`config.mk`:
```
export PLATFORM = ihp-sg13g2
export DESIGN_NAME = mips_regfile_arbiter
export DESIGN_NICKNAME = d
export VERILOG_FILES = /design/src/rtl/mips_regfile_arbiter.sv
export SDC_FILE = /design/constraint.sdc
export NUM_CORES = 1
export LEC_CHECK = 0
export ABC_AREA = 1
export BUFFER_PORTS_ARGS = -buffer_cell sg13g2_buf_2
export CAP_MARGIN = 20
export CORE_UTILIZATION = 42
export CTS_CLUSTER_SIZE = 8
export DETAILED_ROUTE_END_ITERATION = 10
export MAX_ROUTING_LAYER = Metal4
export PLACE_DENSITY_LB_ADDON = 0.08
export RECOVER_POWER = 50
export SYNTH_ARGS = -nofsm -noshare
export SYNTH_HDL_FRONTEND = slang
export SYNTH_SLANG_ARGS = --single-unit
```
`constraint.sdc`:
```
create_clock -name clk -period 1.4 [get_ports clk]
set_input_delay 0.28 -clock clk [delete_from_list [all_inputs] [get_ports clk]]
set_output_delay 0.28 -clock clk [all_outputs]
set_load 0.05 [all_outputs]
```
`src/rtl/mips_regfile_arbiter.sv`:
```
`default_nettype none
// ============================================================================
//  Module      : mips_regfile_arbiter
//  Description : Shares a 32-entry MIPS register file (2 read ports, 1 write
//                port, registered read data) between the R-type datapath (A)
//                and the debug/initialisation loader (B). Each accepted
//                transaction reads two registers and optionally writes one
//                in a single register-file access cycle. Round-robin
//                arbitration; optional write protection of register $zero.
//  Revision    : 1.0 - initial release
// ============================================================================
module mips_regfile_arbiter #(
   parameter int DATA_W       = 32,
   parameter int ADDR_W       = 5,
   parameter bit ZERO_PROTECT = 1'b1
) (
   input  logic              clk,
   input  logic              reset_n,

   // Requester A: R-type datapath operand fetch / writeback
   input  logic              a_req_valid,
   output logic              a_req_ready,
   input  logic [ADDR_W-1:0] a_rs,
   input  logic [ADDR_W-1:0] a_rt,
   input  logic [ADDR_W-1:0] a_rd,
   input  logic [DATA_W-1:0] a_wdata,
   input  logic              a_we,
   output logic              a_rsp_valid,
   output logic [DATA_W-1:0] a_rdata_1,
   output logic [DATA_W-1:0] a_rdata_2,

   // Requester B: debug / initialisation loader
   input  logic              b_req_valid,
   output logic              b_req_ready,
   input  logic [ADDR_W-1:0] b_rs,
   input  logic [ADDR_W-1:0] b_rt,
   input  logic [ADDR_W-1:0] b_rd,
   input  logic [DATA_W-1:0] b_wdata,
   input  logic              b_we,
   output logic              b_rsp_valid,
   output logic [DATA_W-1:0] b_rdata_1,
   output logic [DATA_W-1:0] b_rdata_2,

   // Register-file side
   output logic [ADDR_W-1:0] rf_read_reg_1,
   output logic [ADDR_W-1:0] rf_read_reg_2,
   output logic [ADDR_W-1:0] rf_write_reg,
   output logic [DATA_W-1:0] rf_write_data,
   output logic              rf_reg_write,
   input  logic [DATA_W-1:0] rf_read_data_1,
   input  logic [DATA_W-1:0] rf_read_data_2
);

   // IDLE: arbitrate and accept; ACCESS: drive the register file for one
   // cycle; RESPOND: registered read data is valid and is captured.
   typedef enum logic [1:0] {
      ST_IDLE    = 2'd0,
      ST_ACCESS  = 2'd1,
      ST_RESPOND = 2'd2
   } state_t;

   state_t state;
   state_t state_nxt;

   logic   grant_b;       // arbitration result in IDLE (0 = A, 1 = B)
   logic   owner_b;       // requester owning the transaction in flight
   logic   last_grant_b;  // owner of the most recently completed transaction
   logic   we_q;          // latched write request
   logic   handshake;     // a request is accepted this cycle
   logic   write_allow;   // latched write survives $zero protection

   // Round-robin choice: a lone requester wins; a tie goes to whoever was
   // not served last.
   always_comb begin
      grant_b = 1'b0;
      if (a_req_valid && !b_req_valid) begin
         grant_b = 1'b0;
      end else if (b_req_valid && !a_req_valid) begin
         grant_b = 1'b1;
      end else if (a_req_valid && b_req_valid) begin
         grant_b = ~last_grant_b;
      end
   end

   // A write to register 0 is dropped when protection is enabled.
   assign write_allow = we_q & ~(ZERO_PROTECT && (rf_write_reg == '0));

   // Next-state and FSM-decoded outputs. Ready is qualified with reset_n so
   // every output reads 0 while reset is held, even with valid asserted.
   always_comb begin
      state_nxt    = state;
      a_req_ready  = 1'b0;
      b_req_ready  = 1'b0;
      rf_reg_write = 1'b0;
      case (state)
         ST_IDLE: begin
            a_req_ready = reset_n & a_req_valid & ~grant_b;
            b_req_ready = reset_n & b_req_valid &  grant_b;
            if (a_req_valid || b_req_valid) begin
               state_nxt = ST_ACCESS;
            end
         end
         ST_ACCESS: begin
            rf_reg_write = write_allow;
            state_nxt    = ST_RESPOND;
         end
         ST_RESPOND: begin
            state_nxt = ST_IDLE;
         end
         default: begin
            state_nxt = ST_IDLE;
         end
      endcase
   end

   assign handshake = a_req_ready | b_req_ready;

   // State register; reset abandons any transaction in flight.
   always_ff @(posedge clk or negedge reset_n) begin
      if (!reset_n) begin
         state <= ST_IDLE;
      end else begin
         state <= state_nxt;
      end
   end

   // Request capture at handshake; these registers drive the register-file
   // indices directly, so they hold their value outside ACCESS.
   always_ff @(posedge clk or negedge reset_n) begin
      if (!reset_n) begin
         owner_b       <= 1'b0;
         we_q          <= 1'b0;
         rf_read_reg_1 <= '0;
         rf_read_reg_2 <= '0;
         rf_write_reg  <= '0;
         rf_write_data <= '0;
      end else if (handshake) begin
         owner_b       <= grant_b;
         we_q          <= grant_b ? b_we    : a_we;
         rf_read_reg_1 <= grant_b ? b_rs    : a_rs;
         rf_read_reg_2 <= grant_b ? b_rt    : a_rt;
         rf_write_reg  <= grant_b ? b_rd    : a_rd;
         rf_write_data <= grant_b ? b_wdata : a_wdata;
      end
   end

   // Response capture at the close of RESPOND: route read data to the owner,
   // pulse its rsp_valid for one cycle and record it for round-robin.
   always_ff @(posedge clk or negedge reset_n) begin
      if (!reset_n) begin
         a_rsp_valid  <= 1'b0;
         b_rsp_valid  <= 1'b0;
         a_rdata_1    <= '0;
         a_rdata_2    <= '0;
         b_rdata_1    <= '0;
         b_rdata_2    <= '0;
         last_grant_b <= 1'b1;
      end else begin
         a_rsp_valid <= 1'b0;
         b_rsp_valid <= 1'b0;
         if (state == ST_RESPOND) begin
            last_grant_b <= owner_b;
            if (owner_b) begin
               b_rsp_valid <= 1'b1;
               b_rdata_1   <= rf_read_data_1;
               b_rdata_2   <= rf_read_data_2;
            end else begin
               a_rsp_valid <= 1'b1;
               a_rdata_1   <= rf_read_data_1;
               a_rdata_2   <= rf_read_data_2;
            end
         end
      end
   end

endmodule
`default_nettype wire

```
==> results.md, run 1 <==
- Post-layout util: 56.5%
- Synth Register Bits: 182
- Reg-to-reg startpoint: state[0]$_DFFE_PN0P_
- CTS clk-pin slew, worst paths: 0.03 ns
- Routability Congestion: 0.758
- CP Class: flop to primary output
- Clk_skew: 0.00811 ns
- Routed wire length: 36.8 mm
- Core area: 0.0347 mm²
- Post-synth top area share: 60.3%
- Final setup viols: 0
- Pins over their fanout limit: 1
- Hold Crit Class: input pin to flop
- Syn_area_per_cell: 16.9 µm²
- Die H: 223 µm
- CP arrival: 1.08 ns
- FF-to-FF End: rf_write_reg[0]$_DFFE_PN0P_
- Clock tree sinks: 182
- Yosys warns: 1
- Inserted Clock Buffers: 49
- Initial Util: 42.6%
- Setup slack, reg-to-reg: 0.14 ns
- Largest net degree at the start of global routing: 17
- Metal2 usage: 21.1%
- Initial antenna violation count: 0
- Final antenna-violating net count: 0
- 1st-iter DRT viols: 251
- Worst-Margin Slew: 0.241 ns
- 1st-pass router iterations: 4
- FP Rows: 49
- Grt peak-use layer: Metal2
- Layout area overhead: 32.5%
- CP Launch Type: flop
- Final std cell area, no fill: 0.0196 mm²
- Hold Buf Count CTS: 0
- Final net count: 1506
- I/O pin count: 344
- Routing usage on Metal4: 0.0621%
- Drt wl/cell: 27.3 µm
- Die X-Extent: 223 µm
- Final Hold Viols: 0
- Max FO, Critical Path: 4
- Number of global-route vias before repair: 7954
- Top-count cell post-synth: nand2_1
- CTS tree: built
- Cell Area, Synth: 0.0148 mm²
- Vias/cell: 5.30
- Hold path depth: 3
- Pins Over Slew Limit: 0
- Tmin final: 1.36 ns
- Kind of end point of the critical path: primary output
- Vias: 7152
- Synth Net Count: 1037
- First-pass GRT wire length: 54.3 mm
- DR DRC count: 0
- Top_reg_cell synth: dfrbpq_1
- Area after DPL: 0.0180 mm²
- Sequential area share after synthesis: 60.3%
- Dominant cell type by area after synthesis: dfrbpq_1
- Metal3 usage: 17.5%
- GRT overflow: 0
- Outcome: finished, violations left
- Port Buf Inserts: 343
- Reg2reg path depth: 8
- LEAKAGE: 1060 nW
- Clock Path Buffers: 3
- Share of layout cells above drive strength 1: 31.3%
- Total GRT Usage: 13.2%
- H-tree depth: 5
- Worst Min Path Start: rf_read_data_1[4]
- Hpwl dp: 29.8 mm
- Hold-critical path endpoint: b_rdata_1[4]$_DFFE_PN0P_
- Top cells by instance count after synthesis: 227 x nand2_1, 182 x dfrbpq_1, 130 x o21ai_1, 118 x inv_1, 96 x nand3_1
- Synth area leaders: dfrbpq_1 60%, nand2_1 11%, o21ai_1 8.0%
- Fmax: 734 MHz
- Unique masters post-synth: 20
- Tap cells: 0
- Later-pin clock latency in the skew report: 0.37 ns
- Pwr dens: 1310 mW/mm²
- Total die area: 0.0495 mm²
- Failing checks: fanout limit
- Crit path required time: 1.12 ns
- # diodes: 0
- Pwr Total: 25.6 mW
- Root Buffer: buf_8
- Period Utilization, post-route: 97.3%
- # fillers: 2003
- Syn Inst Count: 873
- Max-cap violation count: 0
- VDD IR max: 33900 µV
- Unrepaired setup endpoints after global routing: yes
- Slew HR: 90.4%
==> how the worst max path moves through the flow <==
stage / start / to / slack, ns / cells past startpoint
2_1_floorplan: b_req_valid / a_req_ready / 0.1 / 5
3_3_place_gp: reset_n / rf_write_data[25]$_DFFE_PN0P_ / 0.10 / 5
3_5_place_dp: reset_n / rf_write_data[26]$_DFFE_PN0P_ / 0.09 / 7
4_1_cts: last_grant_b$_DFFE_PN1P_ / a_req_ready / 0.001 / 6
5_1_grt: last_grant_b$_DFFE_PN1P_ / a_req_ready / -0.04 / 6
6_report: last_grant_b$_DFFE_PN1P_ / a_req_ready / 0.04 / 6
==> through the flow <==
stage,hold slack [ns],std cells,worst slack (ns),setup TNS (ns)
floorplan,0.261,873,0.0976,0
global placement,0.278,1286,0.104,0
detailed placement,0.281,1286,0.0945,0
CTS,0.0494,1346,0.00124,0
global route,0.0700,1350,-0.0359,-0.0576
finish,0.0984,1350,0.0382,0
==> layout by cell type, fill, tap and decap left out <==
master | netlist | routed
buf_8 | 15 | 36
nor3_1 | 2 | 2
inv_2 | 1 | 1
nand2b_1 | 48 | 48
inv_1 | 118 | 128
inv_4 | 1 | 1
buf_1 | 4 | 112
nor2b_1 | 2 | 2
dfrbpq_1 | 182 | 182
buf_4 | 25 | 5
nor2b_2 | 1 | 1
nand2_1 | 227 | 227
buf_2 | 10 | 354
buf_16 | 2 | 16
nor2_1 | 1 | 1
nand3_1 | 96 | 96
o21ai_1 | 130 | 130
a21oi_2 | 0 | 1
nor2_2 | 3 | 3
nand2_2 | 4 | 4
==> cells by family after synthesis <==
| group | after synthesis | share of synthesized area (%) |
|---|---|---|
| buffers and inverters | 176 | 10.7 |
| flip-flops | 182 | 60.3 |
| AO/OA/AOI/OAI | 131 | 8.04 |
| AND/OR/NAND/NOR | 384 | 20.9 |
==> critical path: stages (launching register included) <==
cell      delay [ns]
dfrbpq_1        0.17
inv_2           0.04
nand2_2         0.08
nand2_2         0.06
inv_1           0.05
nor3_1          0.11
buf_2           0.19
==> routing by layer <==
metal   wire (µm)  up-vias
Metal2      17900     3271
Metal4        380        0
Metal3      18500       44
Metal1          -     3837
Metal5          0        -
==> where the power goes <==
part | internal, mW | total (mW) | switching (mW)
registers | 10.6 | 11.5 | 0.920
clock network | 3.41 | 5.08 | 1.67
logic | 2.54 | 9.09 | 6.55
total | 16.5 | 25.6 | 9.13
==> what timing repair did <==
item	4_1_cts	5_1_grt
resized for setup	4	1
setup buffers	1	4
pin swaps	1	1
endpoints found under the setup margin	2	3
==> area by class of cell <==
cell class                 count  area [µm²]  share of cell area, %
clock buffer                  49        1500                   7.68
sequential                   182        8920                   45.5
clock inverter                10        54.4                  0.278
inverter                     120         660                   3.37
multi-input combinational    515        4280                   21.9
timing repair buffer         474        4170                   21.3
Power figures use the tool's default switching activity.
==> inputs of run 2 (changes only) <==
==> constraint.sdc (replaced) <==
create_clock -name clk -period 1.3 [get_ports clk]
set_input_delay 0.26 -clock clk [delete_from_list [all_inputs] [get_ports clk]]
set_output_delay 0.26 -clock clk [all_outputs]
set_load 0.05 [all_outputs]
==> results.md, run 2 (same netlist as run 1, synthesis figures left out) <==
- Slew HR: 90.7% (was 90.4%)
- I/O pin count: 344 (unchanged)
- CP Launch Type: flop (unchanged)
- Drt wl/cell: 26.5 µm (was 27.3 µm)
- CTS tree: built (unchanged)
- Number of global-route vias before repair: 7985 (was 7954)
- FF-to-FF End: rf_read_reg_1[2]$_DFFE_PN0P_ (was rf_write_reg[0]$_DFFE_PN0P_)
- Failing checks: fanout limit (unchanged)
- Clk_skew: 0.0145 ns (was 0.00811 ns)
- Post-layout util: 56.7% (was 56.5%)
- DR DRC count: 0 (unchanged)
- Final setup viols: 0 (unchanged)
- Initial antenna violation count: 0 (unchanged)
- Total GRT Usage: 13.1% (was 13.2%)
- Area after DPL: 0.0180 mm² (about the same)
- Footprint of the multi-input gates: 0.00429 mm² (was 0.00428 mm²)
- Outcome: finished, violations left (unchanged)
- Crit path from: state[0]$_DFFE_PN0P_ (was last_grant_b$_DFFE_PN1P_)
- Clock Path Buffers: 3 (unchanged)
- Pwr Total: 27.6 mW (was 25.6 mW)
- LEAKAGE: 1070 nW (was 1060 nW)
- CP endpoint: b_req_ready (was a_req_ready)
- Initial Util: 42.6% (unchanged)
- Period Utilization, post-route: 96.3%
- Hpwl dp: 29.6 mm (was 29.8 mm)
- # diodes: 0 (unchanged)
- Worst setup margin: 0.0486 ns (was 0.0382 ns)
- Final antenna-violating net count: 0 (unchanged)
- Max-cap violation count: 0 (unchanged)
- CP Class: flop to primary output (unchanged)
- Tap cells: 0 (unchanged)
- Port Buf Inserts: 343 (unchanged)
- H-tree depth: 5 (unchanged)
- Pins over their fanout limit: 1 (unchanged)
- Reg-to-reg startpoint: state[0]$_DFFE_PN0P_ (unchanged)
- Peak per-stage delay on the critical path: 0.19 ns (about the same)
- Inserted Clock Buffers: 49 (unchanged)
- GRT overflow: 0 (unchanged)
- Root Buffer: buf_8 (unchanged)
- Crit path required time: 1.04 ns (was 1.12 ns)
- Final cell count without fillers: 1361 (was 1350)
- Routed wire length: 36.1 mm (was 36.8 mm)
- Vias/cell: 5.22 (was 5.30)
- Post-Place Worst Slack: 0.0876 ns (was 0.0945 ns)
- Unrepaired setup endpoints after global routing: yes (unchanged)
- Core area: 0.0347 mm² (unchanged)
- Reg2reg path depth: 8 (unchanged)
- Max FO, Critical Path: 3 (was 4)
- Vias: 7098 (was 7152)
- Final std cell area, no fill: 0.0197 mm² (was 0.0196 mm²)
- Placed cell count: 1295 (was 1286)
- Final Hold Viols: 0 (unchanged)
- Hold Crit Class: input pin to flop (unchanged)
- Final net count: 1517 (was 1506)
- Tmin final: 1.25 ns
- # fillers: 1949 (was 2003)
- Setup slack, reg-to-reg: 0.12 ns (was 0.14 ns)
- 1st-iter DRT viols: 232 (was 251)
- Crit path max-delay family: simple AND/OR/NAND/NOR gates (was buffers and inverters)
- Kind of end point of the critical path: primary output (unchanged)
- CP arrival: 0.99 ns (was 1.08 ns)
- Die X-Extent: 223 µm (unchanged)
- 1st-pass router iterations: 4 (unchanged)
- Clock tree sinks: 182 (unchanged)
- Critical path cell sequence: nor2_2 > nand2_2 > nor2_2 > nand2_2 > inv_2 > buf_8 (was inv_2 > nand2_2 > nand2_2 > inv_1 > nor3_1 > buf_2)
- Total die area: 0.0495 mm² (unchanged)
- Die H: 223 µm (unchanged)
- Fmax: 799 MHz
- Later-pin clock latency in the skew report: 0.38 ns (was 0.37 ns)
- Largest net degree at the start of global routing: 17 (unchanged)
- Routability Congestion: 0.761 (was 0.758)
- WP buf/inv: 2 (was 3)
- Pins Over Slew Limit: 0 (unchanged)
- Share of layout cells above drive strength 1: 31.2% (was 31.3%)
- Commonest non-fill, non-tap cell in the layout: buf_2 (unchanged)
- Stages on worst setup path: 6 (unchanged)
- Reg area: 0.00892 mm² (about the same)
- FP Rows: 49 (unchanged)
- Slowest CP cell: dfrbpq_2 (was buf_2)
- Most frequent cells in the layout: 350 x buf_2, 225 x nand2_1, 181 x dfrbpq_1, 130 x o21ai_1, 127 x buf_1 (was 354 x buf_2, 227 x nand2_1, 182 x dfrbpq_1, 130 x o21ai_1, 128 x inv_1)
- VDD IR max: 44600 µV (was 33900 µV)
- Worst-Margin Slew: 0.234 ns (was 0.241 ns)
- Setup TNS Final: 0 ns (unchanged)
- Hold slack: 0.0743 ns (was 0.0984 ns)
- CTS clk-pin slew, worst paths: 0.03 ns (about the same)
- First-pass GRT wire length: 53.9 mm (was 54.3 mm)
- Pwr dens: 1400 mW/mm² (was 1310 mW/mm²)
- Layout area overhead: 33.1% (was 32.5%)
-- run 2: worst min-delay path, stage by stage --
cell	delay, ns
buf_2	0.06
inv_1	0.04
o21ai_1	0.06
-- run 2: what timing repair did --
item | CTS | global route
setup endpoints to repair | 3 | 3
hold buffers | 0 | 0
gates resized for setup | 6 | 7
endpoints found under the hold margin | 0 | 0
setup buffers | 3 | 4
pin swaps | 2 | 3
-- run 2: final cells by class --
cell class / count / area share [%]
Clock buffer: 49 / 7.64
Clock inverter: 10 / 0.277
Inverter: 120 / 3.38
Multi-Input combinational cell: 515 / 21.8
Sequential cell: 182 / 45.3
Timing Repair Buffer: 485 / 21.6
-- run 2: power by group --
group | switching [mW] | internal [mW]
sequential | 0.955 | 11.4
clock | 1.74 | 3.67
combinational | 7.07 | 2.78
total | 9.76 | 17.8
-- run 2: how the worst min path moves through the flow --
| stage | from | end | slack, ns | depth (start not counted) |
|---|---|---|---|---|
| finish | rf_read_data_2[1] | b_rdata_2[1]$_DFFE_PN0P_ | 0.07 | 3 |
| CTS | rf_read_data_2[28] | b_rdata_2[28]$_DFFE_PN0P_ | 0.05 | 3 |
| global placement | a_rdata_2[19]$_DFFE_PN0P_ | a_rdata_2[19]$_DFFE_PN0P_ | 0.28 | 2 |
| detailed placement | a_rdata_1[2]$_DFFE_PN0P_ | a_rdata_1[2]$_DFFE_PN0P_ | 0.28 | 2 |
| global route | rf_read_data_2[1] | b_rdata_2[1]$_DFFE_PN0P_ | 0.03 | 3 |
| floorplan | state[1]$_DFFE_PN0P_ | state[1]$_DFFE_PN0P_ | 0.26 | 1 |
-- run 2: per-layer routing --
metal   vias to the layer above  part of all wire [%]  routed length (µm)  track usage (%)
Metal5                        -                     0                   0                -
Metal4                        0                  0.59                 213                0
Metal3                       39                    50               18200             17.2
Metal2                     3207                    49               17700             21.1
Metal1                     3852                     -                   -                -
==> inputs of run 3 (changes only) <==
--- a/config.mk
+++ b/config.mk
@@ -5,14 +5,14 @@
 export SDC_FILE = /design/constraint.sdc
 export NUM_CORES = 1
 export LEC_CHECK = 0
-export ABC_AREA = 1
+export ABC_AREA = 0
 export BUFFER_PORTS_ARGS = -buffer_cell sg13g2_buf_2
 export CAP_MARGIN = 20
 export CORE_UTILIZATION = 42
 export CTS_CLUSTER_SIZE = 8
 export DETAILED_ROUTE_END_ITERATION = 10
 export MAX_ROUTING_LAYER = Metal4
-export PLACE_DENSITY_LB_ADDON = 0.08
+export PLACE_DENSITY = 0.72
 export RECOVER_POWER = 50
 export SYNTH_ARGS = -nofsm -noshare
 export SYNTH_HDL_FRONTEND = slang
==> results.md, run 3 <==
- Routed wire length: 33.1 mm (was 36.1 mm)
- Fmax: 758 MHz (was 799 MHz)
- Syn_area_per_cell: 24.1 µm² (was 16.9 µm²)
- Area after DPL: 0.0172 mm² (was 0.0180 mm²)
- # diodes: 0 (unchanged)
- Worst-Margin Slew: 0.251 ns (was 0.234 ns)
- DR DRC count: 0 (unchanged)
- Vias: 5844 (was 7098)
- Pins over their fanout limit: 1 (unchanged)
- LEAKAGE: 982 nW (was 1070 nW)
- Worst setup margin: -0.0194 ns (was 0.0486 ns)
- Number of global-route vias before repair: 6715 (was 7985)
- Unrepaired setup endpoints after global routing: yes (unchanged)
- Core area: 0.0320 mm² (was 0.0347 mm²)
- Unique masters post-synth: 21 (was 20)
- Reg area: 0.00892 mm² (about the same)
- Hold Buf Count CTS: 0 (unchanged)
- Total die area: 0.0464 mm² (was 0.0495 mm²)
- Pwr Total: 27.9 mW (was 27.6 mW)
- Hold Crit Class: input pin to flop (unchanged)
- CP Class: flop to primary output (unchanged)
- Crit path required time: 1.04 ns (about the same)
- Pins Over Slew Limit: 0 (unchanged)
- Final net count: 1204 (was 1517)
- Outcome: finished, violations left (unchanged)
- Later-pin clock latency in the skew report: 0.38 ns (about the same)
- Die X-Extent: 215 µm (was 223 µm)
- Syn Inst Count: 566 (was 873)
- VDD IR max: 18500 µV (was 44600 µV)
- 1st-pass router iterations: 4 (unchanged)
- Pwr dens: 1480 mW/mm² (was 1400 mW/mm²)
- Post-layout util: 59.2% (was 56.7%)
- Synth Register Bits: 182 (unchanged)
- Largest net degree at the start of global routing: 17 (unchanged)
- Max-cap violation count: 0 (unchanged)
- Commonest non-fill, non-tap cell in the layout: buf_2 (unchanged)
- Sequential area share after synthesis: 65.3% (was 60.3%)
- Max FO, Critical Path: 4 (was 3)
- H-tree depth: 5 (unchanged)
- Final setup viols: 2 (was 0)
- Slew HR: 90.0% (was 90.7%)
- Tap cells: 0 (unchanged)
- Final Hold Viols: 0 (unchanged)
- Clock Path Buffers: 3 (unchanged)
- CP Launch Type: flop (unchanged)
- Kind of end point of the critical path: primary output (unchanged)
- Port Buf Inserts: 343 (unchanged)
- Hpwl dp: 27.0 mm (was 29.6 mm)
- # fillers: 1562 (was 1949)
- Tmin final: 1.32 ns (was 1.25 ns)
- CTS tree: built (unchanged)
- CTS clk-pin slew, worst paths: 0.03 ns (about the same)
- I/O pin count: 344 (unchanged)
- Share of layout cells above drive strength 1: 40.5% (was 31.2%)
- Root Buffer: buf_8 (unchanged)
- Layout area overhead: 38.5% (was 33.1%)
- Top cells by instance count after synthesis: 182 x dfrbpq_1, 128 x mux2_1, 99 x inv_1, 49 x nor4_1, 48 x a221oi_1 (was 227 x nand2_1, 182 x dfrbpq_1, 130 x o21ai_1, 118 x inv_1, 96 x nand3_1)
- First-pass GRT wire length: 48.5 mm (was 53.9 mm)
- FP Rows: 47 (was 49)
- Post-synth top area share: 65.3% (was 60.3%)
- GRT overflow: 0 (unchanged)
- Initial antenna violation count: 0 (unchanged)
- Total GRT Usage: 12.8% (was 13.1%)
- Dominant cell type by area after synthesis: dfrbpq_1 (unchanged)
- Top_reg_cell synth: dfrbpq_1 (unchanged)
- Top-count cell post-synth: dfrbpq_1 (was nand2_1)
- Routability Congestion: 0.775 (was 0.761)
- Inserted Clock Buffers: 49 (unchanged)
- CP arrival: 1.06 ns (was 0.99 ns)
- Most frequent cells in the layout: 353 x buf_2, 180 x dfrbpq_1, 128 x mux2_1, 109 x inv_1, 98 x buf_1 (was 350 x buf_2, 225 x nand2_1, 181 x dfrbpq_1, 130 x o21ai_1, 127 x buf_1)
- Initial Util: 42.7% (was 42.6%)
- Vias/cell: 5.58 (was 5.22)
- Drt wl/cell: 31.6 µm (was 26.5 µm)
- Synth Net Count: 730 (was 1037)
- Die H: 215 µm (was 223 µm)
- Final std cell area, no fill: 0.0189 mm² (was 0.0197 mm²)
- 1st-iter DRT viols: 277 (was 232)
- Period Utilization, post-route: 101% (was 96.3%)
- Synth area leaders: dfrbpq_1 65%, mux2_1 17%, a221oi_1 5.1% (was dfrbpq_1 60%, nand2_1 11%, o21ai_1 8.0%)
- Clock tree sinks: 182 (unchanged)
- Clk_skew: 0.0130 ns (was 0.0145 ns)
- Failing checks: fanout limit, setup timing (was fanout limit)
- Yosys warns: 1 (unchanged)
- Footprint of the multi-input gates: 0.00376 mm² (was 0.00429 mm²)
- Final antenna-violating net count: 0 (unchanged)
- Cell Area, Synth: 0.0137 mm² (was 0.0148 mm²)
==> run 3: cell types whose count changed after synthesis, sizes merged, moves of 15 or more <==
cell / change
nand2: -227
o21ai: -130
mux2: +128
nand3: -96
nor4: +49
a221oi: +48
nand2b: -47
inv: -21
buf: -15
==> run 3: worst paths after layout <==
| path | slack [ns] | start | endpoint | cells after the start |
|---|---|---|---|---|
| min in group asynchronous | 0.24 | reset_n | state[0]$_DFFE_PN0P_ | 2 |
| hold reg to reg | 0.30 | state[0]$_DFFE_PN0P_ | state[1]$_DFFE_PN0P_ | 1 |
| hold / removal | 0.07 | b_wdata[16] | rf_write_data[16]$_DFFE_PN0P_ | 3 |
| setup / recovery | -0.02 | state[0]$_DFFE_PN0P_ | a_req_ready | 4 |
| setup reg to reg | 0.05 | state[0]$_DFFE_PN0P_ | rf_read_reg_2[3]$_DFFE_PN0P_ | 7 |
| max in group asynchronous | 0.55 | reset_n | b_rdata_2[30]$_DFFE_PN0P_ | 4 |
==> run 3: through the flow <==
step | setup TNS (ns) | setup slack, ns | hold slack, ns | std cells
5_1_grt | -0.0994 | -0.0544 | 0.0241 | 1048
3_3_place_gp | 0 | 0.0604 | 0.271 | 978
3_5_place_dp | 0 | 0.0615 | 0.289 | 978
4_1_cts | -0.0275 | -0.0275 | 0.0511 | 1046
2_1_floorplan | 0 | 0.150 | 0.258 | 566
6_report | -0.0199 | -0.0194 | 0.0722 | 1048
==> run 3: kinds of logic after synthesis <==
kind of cell,share of synthesized area (%)
DFF,65.3
muxes,17.0
and+or+nand+nor,4.98
AOI/OAI and AO/OA,5.33
buffers and inverters,7.44
==> run 3: where the power goes <==
group	total [mW]	internal, mW	switching (mW)
Combinational	10.3	3.55	6.74
Clock	5.38	3.67	1.71
Sequential	12.3	11.3	0.947
==> run 3: repair_timing <==
action	4_1_cts	5_1_grt
setup endpoints to repair	3	5
setup buffers	9	2
pin swaps	3	1
resized for setup	11	7
==> run 3: final cells by class <==
type                       instances  share of cell area, %
sequential                       182                   47.1
timing repair buffer             464                   21.9
multi-input combinational        244                   19.9
clock buffer                      49                   7.95
inverter                          99                   2.85
clock inverter                    10                  0.288
==> run 3: metal layers <==
layer	global-route usage, %	wire length, µm	vias to the layer above
Metal5	-	0	-
Metal1	-	-	3105
Metal2	21.1	16400	2681
Metal4	0.00952	351	0
Metal3	16.4	16400	58
==> run 3: critical path, cell delays in order, from the launching register on <==
cell and delay (ns):
dfrbpq_2 0.18, or2_2 0.18, buf_8 0.09, nor3_2 0.11
buf_8 0.13
